==> config.mk <==
export PLATFORM = asap7
export DESIGN_NAME = lt24_pixel_sink
export DESIGN_NICKNAME = d
export VERILOG_FILES = /design/src/rtl/lt24_pkg.sv /design/src/rtl/lt24_write_strobe.sv /design/src/rtl/lt24_pixel_sink.sv
export SDC_FILE = /design/constraint.sdc
export NUM_CORES = 1
export LEC_CHECK = 0
export BUFFER_PORTS_ARGS = -buffer_cell BUFx3_ASAP7_75t_R
export CAP_MARGIN = 40
export CELL_PAD_IN_SITES_DETAIL_PLACEMENT = 0
export CELL_PAD_IN_SITES_GLOBAL_PLACEMENT = 1
export CORE_UTILIZATION = 41
export CORNER = TC
export DETAILED_ROUTE_END_ITERATION = 6
export PLACE_DENSITY_LB_ADDON = 0.1
export RECOVER_POWER = 50
export SKIP_CTS_REPAIR_TIMING = 1
export SLEW_MARGIN = 0
export SYNTH_ARGS = -nofsm -noshare
export SYNTH_HDL_FRONTEND = slang
export SYNTH_SLANG_ARGS = --single-unit
export TNS_END_PERCENT = 50
==> constraint.sdc <==
# times in ps, capacitances in fF
create_clock -name clock -period 255 [get_ports clock]
set_input_delay 51 -clock clock [delete_from_list [all_inputs] [get_ports clock]]
set_output_delay 51 -clock clock [all_outputs]
set_load 1 [all_outputs]
==> src/rtl/lt24_pkg.sv <==
// Shared constants, state encoding and word-selection helpers for the LT24 pixel sink.
package lt24_pkg;

  localparam int LCD_WIDTH  = 240;
  localparam int LCD_HEIGHT = 320;

  localparam logic [7:0] X_LAST = 8'(LCD_WIDTH - 1);
  localparam logic [8:0] Y_LAST = 9'(LCD_HEIGHT - 1);

  localparam logic [15:0] CMD_CASET = 16'h002A;
  localparam logic [15:0] CMD_PASET = 16'h002B;
  localparam logic [15:0] CMD_RAMWR = 16'h002C;
  localparam logic [15:0] X_END     = 16'h00EF;
  localparam logic [15:0] Y_END     = 16'h013F;

  typedef enum logic [3:0] {
    IDLE, CASET, CASET_D0, CASET_D1, CASET_D2, CASET_D3,
    PASET, PASET_D0, PASET_D1, PASET_D2, PASET_D3, RAMWR, PIXEL
  } state_t;

  function automatic state_t next_state(input state_t s);
    case (s)
      CASET:    return CASET_D0;
      CASET_D0: return CASET_D1;
      CASET_D1: return CASET_D2;
      CASET_D2: return CASET_D3;
      CASET_D3: return PASET;
      PASET:    return PASET_D0;
      PASET_D0: return PASET_D1;
      PASET_D1: return PASET_D2;
      PASET_D2: return PASET_D3;
      PASET_D3: return RAMWR;
      RAMWR:    return PIXEL;
      default:  return IDLE;
    endcase
  endfunction

  // Address bytes are zero-extended; the window always closes at the panel edge.
  function automatic logic [15:0] bus_word(input state_t s, input logic [7:0] x,
                                           input logic [8:0] y, input logic [15:0] pix);
    case (s)
      CASET:    return CMD_CASET;
      CASET_D0: return 16'h0000;
      CASET_D1: return {8'h00, x};
      CASET_D2: return 16'h0000;
      CASET_D3: return X_END;
      PASET:    return CMD_PASET;
      PASET_D0: return {15'h0000, y[8]};
      PASET_D1: return {8'h00, y[7:0]};
      PASET_D2: return 16'h0001;
      PASET_D3: return Y_END;
      RAMWR:    return CMD_RAMWR;
      PIXEL:    return pix;
      default:  return 16'h0000;
    endcase
  endfunction

  function automatic logic is_command(input state_t s);
    return (s == CASET) || (s == PASET) || (s == RAMWR);
  endfunction

endpackage

==> src/rtl/lt24_write_strobe.sv <==
// One LT24 write cycle per start pulse: Wr_n low then high for the configured counts.
// done is asserted combinationally in the final high cycle so a new start can follow back-to-back.
module lt24_write_strobe #(
  parameter int WR_LOW_CYCLES  = 1,
  parameter int WR_HIGH_CYCLES = 1
) (
  input  logic clock,
  input  logic globalReset_n,
  input  logic start,
  output logic wr_n,
  output logic done
);

  localparam int MAX_CYC = (WR_LOW_CYCLES > WR_HIGH_CYCLES) ? WR_LOW_CYCLES : WR_HIGH_CYCLES;
  localparam int CW = (MAX_CYC > 1) ? $clog2(MAX_CYC) : 1;
  localparam logic [CW-1:0] LOW_LAST  = CW'(WR_LOW_CYCLES - 1);
  localparam logic [CW-1:0] HIGH_LAST = CW'(WR_HIGH_CYCLES - 1);

  logic          busy;
  logic          low_phase;
  logic [CW-1:0] cnt;

  assign done = busy && !low_phase && (cnt == HIGH_LAST);

  always_ff @(posedge clock or negedge globalReset_n) begin
    if (!globalReset_n) begin
      wr_n      <= 1'b1;
      busy      <= 1'b0;
      low_phase <= 1'b0;
      cnt       <= '0;
    end else if (start) begin
      wr_n      <= 1'b0;
      busy      <= 1'b1;
      low_phase <= 1'b1;
      cnt       <= '0;
    end else if (busy) begin
      if (low_phase) begin
        if (cnt == LOW_LAST) begin
          wr_n      <= 1'b1;
          low_phase <= 1'b0;
          cnt       <= '0;
        end else begin
          cnt <= cnt + 1'b1;
        end
      end else if (cnt == HIGH_LAST) begin
        busy <= 1'b0;
      end else begin
        cnt <= cnt + 1'b1;
      end
    end
  end

endmodule

==> src/rtl/lt24_pixel_sink.sv <==
// Accepts one pixel at a time and drives the LT24 CASET/PASET/RAMWR write sequence.
// Optional STREAM_SKIP_EN: a raster-successor pixel emits only its data word.
module lt24_pixel_sink
  import lt24_pkg::*;
#(
  parameter int WR_LOW_CYCLES  = 1,
  parameter int WR_HIGH_CYCLES = 1
) (
  input  logic        clock,
  input  logic        globalReset_n,
  input  logic        enable,
  input  logic [7:0]  xAddr,
  input  logic [8:0]  yAddr,
  input  logic [15:0] pixelData,
  input  logic        pixelWrite,
  output logic        pixelReady,
  output logic        LT24Wr_n,
  output logic        LT24Rd_n,
  output logic        LT24CS_n,
  output logic        LT24RS,
  output logic [15:0] LT24Data,
  output logic        rangeError,
  output state_t      dbg_state
);

  state_t      state;
  state_t      nxt;
  logic        rdy_q;
  logic [7:0]  x_q;
  logic [8:0]  y_q;
  logic [15:0] pix_q;
  logic        accept, in_range, stream_hit, start, done;

  assign LT24Rd_n   = 1'b1;
  assign pixelReady = rdy_q & enable;
  assign dbg_state  = state;

`ifdef STREAM_SKIP_EN
  logic [7:0] last_x, succ_x;
  logic [8:0] last_y, succ_y;
  logic       last_valid, succ_ok;

  always_comb begin
    succ_ok = 1'b1;
    succ_x  = last_x + 8'd1;
    succ_y  = last_y;
    if (last_x == X_LAST) begin
      succ_x  = 8'd0;
      succ_y  = last_y + 9'd1;
      succ_ok = (last_y != Y_LAST);
    end
  end

  assign stream_hit = last_valid && succ_ok && (xAddr == succ_x) && (yAddr == succ_y);

  always_ff @(posedge clock or negedge globalReset_n) begin
    if (!globalReset_n) begin
      last_x     <= '0;
      last_y     <= '0;
      last_valid <= 1'b0;
    end else if (accept) begin
      last_x     <= xAddr;
      last_y     <= yAddr;
      last_valid <= in_range;
    end
  end
`else
  assign stream_hit = 1'b0;
`endif

  always_comb begin
    accept   = pixelWrite && pixelReady && (state == IDLE);
    in_range = (xAddr <= X_LAST) && (yAddr <= Y_LAST);
    nxt      = next_state(state);
    start    = (accept && in_range) || ((state != IDLE) && (state != PIXEL) && done);
  end

  lt24_write_strobe #(
    .WR_LOW_CYCLES (WR_LOW_CYCLES),
    .WR_HIGH_CYCLES(WR_HIGH_CYCLES)
  ) u_strobe (
    .clock        (clock),
    .globalReset_n(globalReset_n),
    .start        (start),
    .wr_n         (LT24Wr_n),
    .done         (done)
  );

  always_ff @(posedge clock or negedge globalReset_n) begin
    if (!globalReset_n) begin
      state      <= IDLE;
      rdy_q      <= 1'b0;
      x_q        <= '0;
      y_q        <= '0;
      pix_q      <= '0;
      LT24Data   <= '0;
      LT24RS     <= 1'b1;
      LT24CS_n   <= 1'b1;
      rangeError <= 1'b0;
    end else if (state == IDLE) begin
      if (accept) begin
        rdy_q <= 1'b0;
        x_q   <= xAddr;
        y_q   <= yAddr;
        pix_q <= pixelData;
        if (!in_range) begin
          rangeError <= 1'b1;
        end else if (stream_hit) begin
          state    <= PIXEL;
          LT24Data <= pixelData;
          LT24RS   <= 1'b1;
          LT24CS_n <= 1'b0;
        end else begin
          state    <= CASET;
          LT24Data <= CMD_CASET;
          LT24RS   <= 1'b0;
          LT24CS_n <= 1'b0;
        end
      end else begin
        rdy_q <= enable;
      end
    end else if (done) begin
      // Next word is loaded on the same edge the strobe restarts, keeping data stable per write.
      if (state == PIXEL) begin
        state    <= IDLE;
        LT24CS_n <= 1'b1;
        rdy_q    <= enable;
      end else begin
        state    <= nxt;
        LT24Data <= bus_word(nxt, x_q, y_q, pix_q);
        LT24RS   <= !is_command(nxt);
      end
    end
  end

endmodule

==> results of run 1 <==
[state kept, by name, summed over array words and instances, names as in the netlist]
name,cells
x_q,8
u_strobe.low_phase,1
rdy_q,1
dbg_state,4
rangeError,1
pix_q,16
y_q,9
LT24Data,16
LT24CS_n,1
u_strobe.busy,1
LT24RS,1
u_strobe.wr_n,1
[power breakdown]
group | internal, mW | switching, mW | total (mW)
combinational | 0.410 | 0.281 | 0.690
clock | 0.0976 | 0.102 | 0.200
sequential | 0.458 | 0.0981 | 0.556
[logic make-up (layout without fill, tap and decap cells)]
family	Yosys count	in the layout	share of synthesized area (%)
AOI/OAI and AO/OA	93	93	23.35
xor gates and xnor gates	3	3	1.125
buffers and inverters	49	197	6.887
DFF	60	60	53.19
other	1	61	0.1023
and+or+nand+nor	73	73	15.34
[cell type report]
type	instances	area, sq um
fillers	576	38.49
clock buffers	13	1.414
inverters	31	1.516
tie cells	61	2.668
multi-input cells	169	17.42
repair buffers	151	14.83
flip-flops and latches	60	22.74
well taps	74	2.158
clock inverters	2	0.1750
[per-layer routing]
layer  vias to the layer above  wire (um)
M2                        1801        363
M5                           0         36
M1                        1291          -
M3                         188        443
M4                          38         81
M6                           0          0
M7                           -          0
[synthesized netlist by cell type]
cell type,instances
DFFASRHQNx1_ASAP7_75t_R,60
AO21x1_ASAP7_75t_R,40
NOR2x1_ASAP7_75t_R,36
INVx1_ASAP7_75t_R,31
OAI21x1_ASAP7_75t_R,14
BUFx2_ASAP7_75t_R,13
OR3x1_ASAP7_75t_R,13
OA21x2_ASAP7_75t_R,11
OA211x2_ASAP7_75t_R,9
AOI22x1_ASAP7_75t_R,7
AND2x2_ASAP7_75t_R,5
AOI21x1_ASAP7_75t_R,4
NAND2x1_ASAP7_75t_R,4
OR2x2_ASAP7_75t_R,4
OR4x1_ASAP7_75t_R,4
AND3x1_ASAP7_75t_R,3
AND4x1_ASAP7_75t_R,3
BUFx6f_ASAP7_75t_R,3
OA222x2_ASAP7_75t_R,3
XNOR2x2_ASAP7_75t_R,3
OA22x2_ASAP7_75t_R,2
AO22x1_ASAP7_75t_R,1
AO32x1_ASAP7_75t_R,1
AO32x2_ASAP7_75t_R,1
BUFx3_ASAP7_75t_R,1
BUFx4f_ASAP7_75t_R,1
NAND3x1_ASAP7_75t_R,1
TIEHIx1_ASAP7_75t_R,1
[how the worst max path moves through the flow]
| stage | slack, ps | startpoint | to | depth (start not counted) |
|---|---|---|---|---|
| final | -21 | dbg_state[3] | dbg_state[0] | 6 |
| after global routing | -28 | dbg_state[2] | dbg_state[2] | 5 |
| after floorplan | -22 | dbg_state[3] | LT24Data[10] | 8 |
| after CTS | -37 | dbg_state[3] | dbg_state[3] | 4 |
| after global placement | -22 | dbg_state[3] | LT24CS_n | 6 |
| after detailed placement | -26 | dbg_state[3] | dbg_state[1] | 6 |
[through the flow]
step | std cells | worst slack, ps | instance area, sq um | TNS, ps
2_1_floorplan | 339 | -21.98 | 45.56 | -566.3
3_3_place_gp | 500 | -21.87 | 55.96 | -388.1
3_5_place_dp | 500 | -26.21 | 55.96 | -515.5
4_1_cts | 515 | -37.42 | 57.55 | -833.0
5_1_grt | 561 | -28.48 | 62.93 | -874.3
6_report | 561 | -20.90 | 62.93 | -530.0
[worst min-delay path: cells and delay by family]
family                 cells  cell delay [ps]
AO/OA/AOI/OAI              1               17
buffers and inverters      1               14
AND/OR/NAND/NOR            1               16
==> impl_metrics.env, run 1 <==
export IMPL_ys_ff_latch=60
export IMPL_remaining_number_of_nets_flagged_by_the_antenna_check_after_routing=0
export IMPL_syn_avg_cell_area_sq_um=0.1533
export IMPL_holdCritPathClass="primary input to register"
export IMPL_maxCapViolCount=0
export IMPL_critPathBufInv=1
export IMPL_routedWlPerCell_um=1.649
export IMPL_fin_total_pwr_mw=1.446
export IMPL_final_core_util_pct=62.05
export IMPL_layout_commonest_cell="BUFx3_ASAP7_75t_R"
export IMPL_detail_route_drc_violations=0
export IMPL_fin_nets=520
export IMPL_clk_pin_slew_ps=33
export IMPL_p_per_area_nw_per_um2=22980
export IMPL_worst_slew_pin_slew_ps=169.6
export IMPL_mostFrequentLayoutCells="BUFx3_ASAP7_75t_R, TIEHIx1_ASAP7_75t_R, DFFASRHQNx1_ASAP7_75t_R"
export IMPL_drive_above_1_share_pct=43.94
export IMPL_status="finished, violations left"
export IMPL_grt_overflow_total=0
export IMPL_final_setup_skew_ps=5.980
export IMPL_finalMaxSlewViolations=0
export IMPL_design_die_area_sq_um=149.1
export IMPL_worst_reg_to_reg_path_cell_count=6
export IMPL_r2r_startpoint="dbg_state[3]"
export IMPL_holdPathEnd="pix_q[8]"
export IMPL_detailroute_via_count=3318
export IMPL_htreeDepth=3
export IMPL_groute_usage_overall_pct=7.500
export IMPL_number_of_antenna_repair_diodes=0
export IMPL_global_route_usage_m2_pct=18.06
export IMPL_cell_rows=37
export IMPL_floorplan_initialDensity_pct=42.17
export IMPL_cts_tree="built"
export IMPL_critPathSlowestCell="DFFASRHQNx1_ASAP7_75t_R"
export IMPL_worst_path_largest_cell_delay_ps=75
export IMPL_timing_critical_path_max_delay_family="simple AND/OR/NAND/NOR gates"
export IMPL_worst_ep_arrival_time_ps=323
export IMPL_regToRegSetupSlack_ps=-21
export IMPL_mappedNetlistArea_sq_um=42.76
export IMPL_worst_path_max_fanout=6
export IMPL_post_drt_via_cell_ratio=5.914
export IMPL_die_w_um=12.21
export IMPL_place_hpwl_um=682.1
export IMPL_core_area_sq_um=101.4
export IMPL_clkSinkCount=60
export IMPL_portBuffers=61
export IMPL_detail_route_first_pass_iterations=4
export IMPL_count_of_boundary_i_o_pins=63
export IMPL_worst_setup_path_type="register to register"
export IMPL_synth_top_cells_by_area="DFFASRHQNx1_ASAP7_75t_R, AO21x1_ASAP7_75t_R, NOR2x1_ASAP7_75t_R"
export IMPL_route_final_wire_length_um=925
export IMPL_synth_seq_area_share_pct=53.19
export IMPL_rsz_0062_raised_after_global_routing="true"
export IMPL_post_synth_top_area_cell="DFFASRHQNx1_ASAP7_75t_R"
export IMPL_leakagePower_nw=53.83
export IMPL_area_growth_syn_to_layout_pct=47.15
export IMPL_dieHeight_um=12.21
export IMPL_yosysWarnings=1
export IMPL_synth_cell_types=28
export IMPL_maxClockFrequency_mhz=3625
export IMPL_final_setup_viol_count=44
export IMPL_fin_hold_ws_ps=15.10
export IMPL_irDropWorstVdd_uv=7417
export IMPL_kind_of_end_point_of_the_critical_path="register"
export IMPL_cts_root_buffer_cell="BUFx2_ASAP7_75t_R"
export IMPL_violations="setup timing"
export IMPL_timing_final_hold_violations=0
export IMPL_dr_first_iter_drc_count=62
export IMPL_first_pass_grt_wire_length_um=1419
export IMPL_hold_path_depth=3
export IMPL_worstSetupStartpointType="register"
export IMPL_gp_congestion=0.5456
export IMPL_yosysTopAreaCellShare_pct=53.19
export IMPL_grt_most_used_layer="M2"
export IMPL_groute_layer_m3_usage_pct=13.61
export IMPL_cts_buffers_inserted=9
export IMPL_worst_skew_pair_late_latency_ps=63
export IMPL_minimum_clock_period_ps=275.9
export IMPL_worst_ep_required_time_ps=302
export IMPL_reg2reg_to="dbg_state[0]"
export IMPL_clk_path_buf_depth=2
export IMPL_grt_util_m4_pct=2.433
export IMPL_critical_path_cell_chain="AND4x1, AND4x2, BUFx6f, AO32x1, OA211x2, AO21x1"
export IMPL_period_share_pct=108.2
export IMPL_synthCells=279
export IMPL_setup_slack_ps=-20.90
export IMPL_timing_hold_worst_start="pixelData[8]"
export IMPL_max_slew_margin_rel_pct=47.00
export IMPL_first_global_vias=2881
export IMPL_grt_max_degree=36
(Power assumes the default switching activity.)
==> inputs of run 2 (changes only) <==
--- a/config.mk
+++ b/config.mk
@@ -12,7 +12,7 @@
 export CORE_UTILIZATION = 41
 export CORNER = TC
 export DETAILED_ROUTE_END_ITERATION = 6
-export PLACE_DENSITY_LB_ADDON = 0.1
+export PLACE_DENSITY = 0.82
 export RECOVER_POWER = 50
 export SKIP_CTS_REPAIR_TIMING = 1
 export SLEW_MARGIN = 0
==> impl_metrics.env, run 2 (synthesized netlist as in run 1, its figures left out) <==
export IMPL_power_report_internal_total_mw=0.9637
export IMPL_clk_pin_slew_ps=36
export IMPL_groute_layer_m3_usage_pct=13.28
export IMPL_r2r_startpoint="dbg_state[3]"
export IMPL_core_area_sq_um=101.4
export IMPL_holdPathEnd="pix_q[6]"
export IMPL_worstSetupStartpointType="register"
export IMPL_instances_no_fill=570
export IMPL_worst_reg_to_reg_path_cell_count=6
export IMPL_clkSinkCount=60
export IMPL_detail_route_drc_violations=0
export IMPL_routedWlPerCell_um=1.621
export IMPL_power_net_switching_mw=0.4987
export IMPL_post_route_cell_area_sq_um=63.41
export IMPL_hold_path_depth=3
export IMPL_critPathBufInv=2
export IMPL_design_die_area_sq_um=149.1
export IMPL_gp_congestion=0.5397
export IMPL_worst_slew_pin_slew_ps=186.0
export IMPL_timing_hold_worst_start="pixelData[6]"
export IMPL_portBuffers=61
export IMPL_wl_m4_um=75
export IMPL_rsz_0062_raised_after_global_routing="true"
export IMPL_final_setup_viol_count=61
export IMPL_place_hpwl_um=658.7
export IMPL_worst_path_largest_cell_delay_ps=76
export IMPL_dr_first_iter_drc_count=92
export IMPL_critical_path_cell_chain="BUFx6f, BUFx6f, OR4x1, OA211x2, OA211x2, AOI21x1"
export IMPL_setup_slack_ps=-28.20
export IMPL_grt_util_m4_pct=2.245
export IMPL_die_w_um=12.21
export IMPL_maxCapViolCount=0
export IMPL_cts_buffers_inserted=9
export IMPL_dieHeight_um=12.21
export IMPL_period_share_pct=111.1
export IMPL_reg2reg_to="LT24Data[2]"
export IMPL_layout_commonest_cell="BUFx3_ASAP7_75t_R"
export IMPL_cts_tree="built"
export IMPL_worst_skew_pair_late_latency_ps=64
export IMPL_p_per_area_nw_per_um2=23060
export IMPL_grt_most_used_layer="M2"
export IMPL_largest_registers_in_the_final_layout="LT24Data: 16 flops, pix_q: 16 flops, y_q: 9 flops"
export IMPL_irDropWorstVdd_uv=6989
export IMPL_status="finished, violations left"
export IMPL_number_of_antenna_repair_diodes=0
export IMPL_dp_area_sq_um=54.94
export IMPL_cell_rows=37
export IMPL_kind_of_end_point_of_the_critical_path="register"
export IMPL_fillers=548
export IMPL_wl_m2_um=346
export IMPL_maxClockFrequency_mhz=3531
export IMPL_timing_final_hold_violations=0
export IMPL_clk_path_buf_depth=2
export IMPL_count_of_boundary_i_o_pins=63
export IMPL_sw_frac_of_total_pct=34.10
export IMPL_comb_power_share_pct=48.6
export IMPL_area_growth_syn_to_layout_pct=48.28
export IMPL_global_route_usage_m2_pct=16.49
export IMPL_detailroute_via_count=3355
export IMPL_grt_overflow_total=0
export IMPL_worst_setup_path_type="register to register"
export IMPL_power_sequential_fraction_pct=38.4
export IMPL_drive_above_1_share_pct=45.97
export IMPL_final_setup_tns_ps=-576.3
export IMPL_first_pass_grt_wire_length_um=1361
export IMPL_worst_path_max_fanout=7
export IMPL_detail_route_first_pass_iterations=3
export IMPL_fin_nets=528
export IMPL_worst_ep_arrival_time_ps=329
export IMPL_max_slew_margin_rel_pct=41.87
export IMPL_pwr_share_clk_pct=13.0
export IMPL_post_drt_via_cell_ratio=5.886
export IMPL_cts_root_buffer_cell="BUFx2_ASAP7_75t_R"
export IMPL_minimum_clock_period_ps=283.2
export IMPL_regToRegSetupSlack_ps=-28
export IMPL_m3_routed_wirelength_um=461
export IMPL_floorplan_initialDensity_pct=42.17
export IMPL_mostFrequentLayoutCells="BUFx3_ASAP7_75t_R, TIEHIx1_ASAP7_75t_R, DFFASRHQNx1_ASAP7_75t_R"
export IMPL_final_setup_skew_ps=6.088
export IMPL_finalMaxSlewViolations=0
export IMPL_dp_cells=493
export IMPL_htreeDepth=3
export IMPL_remaining_number_of_nets_flagged_by_the_antenna_check_after_routing=0
export IMPL_worst_ep_required_time_ps=301
export IMPL_holdCritPathClass="primary input to register"
export IMPL_leakagePower_nw=54.15
export IMPL_timing_critical_path_max_delay_family="compound AO/OA/AOI/OAI gates"
export IMPL_preCtsSetupSlack_ps=-27.90
export IMPL_critPathSlowestCell="DFFASRHQNx1_ASAP7_75t_R"
export IMPL_violations="setup timing"
export IMPL_grt_max_degree=37
export IMPL_first_global_vias=2855
export IMPL_groute_usage_overall_pct=7.189
export IMPL_route_final_wire_length_um=924
## run 2: worst reg2reg max path: cells and delay by family (launching register included)
kind                   cells  stage delay [ps]
AO/OA/AOI/OAI              3               91
buffers and inverters      2               51
flip-flops                 1               76
AND/OR/NAND/NOR            1               48
## run 2: stage by stage
| stage | hold WS, ps | power, mW | util (%) |
|---|---|---|---|
| 2_1_floorplan | 24.33 | 0.9600 | - |
| 3_3_place_gp | 55.63 | 1.144 | 54.17 |
| 3_5_place_dp | 55.91 | 1.151 | 54.17 |
| 4_1_cts | -5.854 | 1.335 | 55.65 |
| 5_1_grt | 10.20 | 1.512 | 62.52 |
| 6_report | 15.69 | 1.462 | 62.52 |
## run 2: layout make-up
class	instances	area [sq um]	area share (%)
Sequential cell	60	22.74	35.87
Tie cell	61	2.668	4.208
Clock buffer	12	1.137	1.794
Multi-Input combinational cell	169	17.60	27.75
Clock inverter	4	0.3645	0.5748
Timing Repair Buffer	159	15.24	24.03
Tap cell	74	2.158	3.403
Inverter	31	1.502	2.368
## run 2: how the worst max path moves through the flow
stage                      start      endpoint  slack (ps)  cells past startpoint
finish              dbg_state[3]   LT24Data[2]         -28                      6
global route        dbg_state[1]   LT24Data[2]         -35                      7
CTS                 dbg_state[3]  dbg_state[3]         -43                      4
detailed placement  dbg_state[2]   LT24Data[1]         -28                      7
global placement    dbg_state[2]   LT24Data[1]         -20                      7
floorplan           dbg_state[3]  LT24Data[10]         -22                      8
## run 2: power groups by stage
stage	combinational [mW]	sequential (mW)	clock [mW]
after global placement	0.581	0.563	0
final	0.711	0.561	0.191
after detailed placement	0.587	0.564	0
after global routing	0.740	0.571	0.201
after floorplan	0.410	0.550	0
after CTS	0.589	0.555	0.192
## run 2: routing by layer
metal / vias to the layer above / share of wire, %
M1: 1309 / -
M2: 1818 / 37
M7: - / 0
M4: 38 / 8.1
M5: 0 / 4.3
M6: 0 / 0
M3: 190 / 50
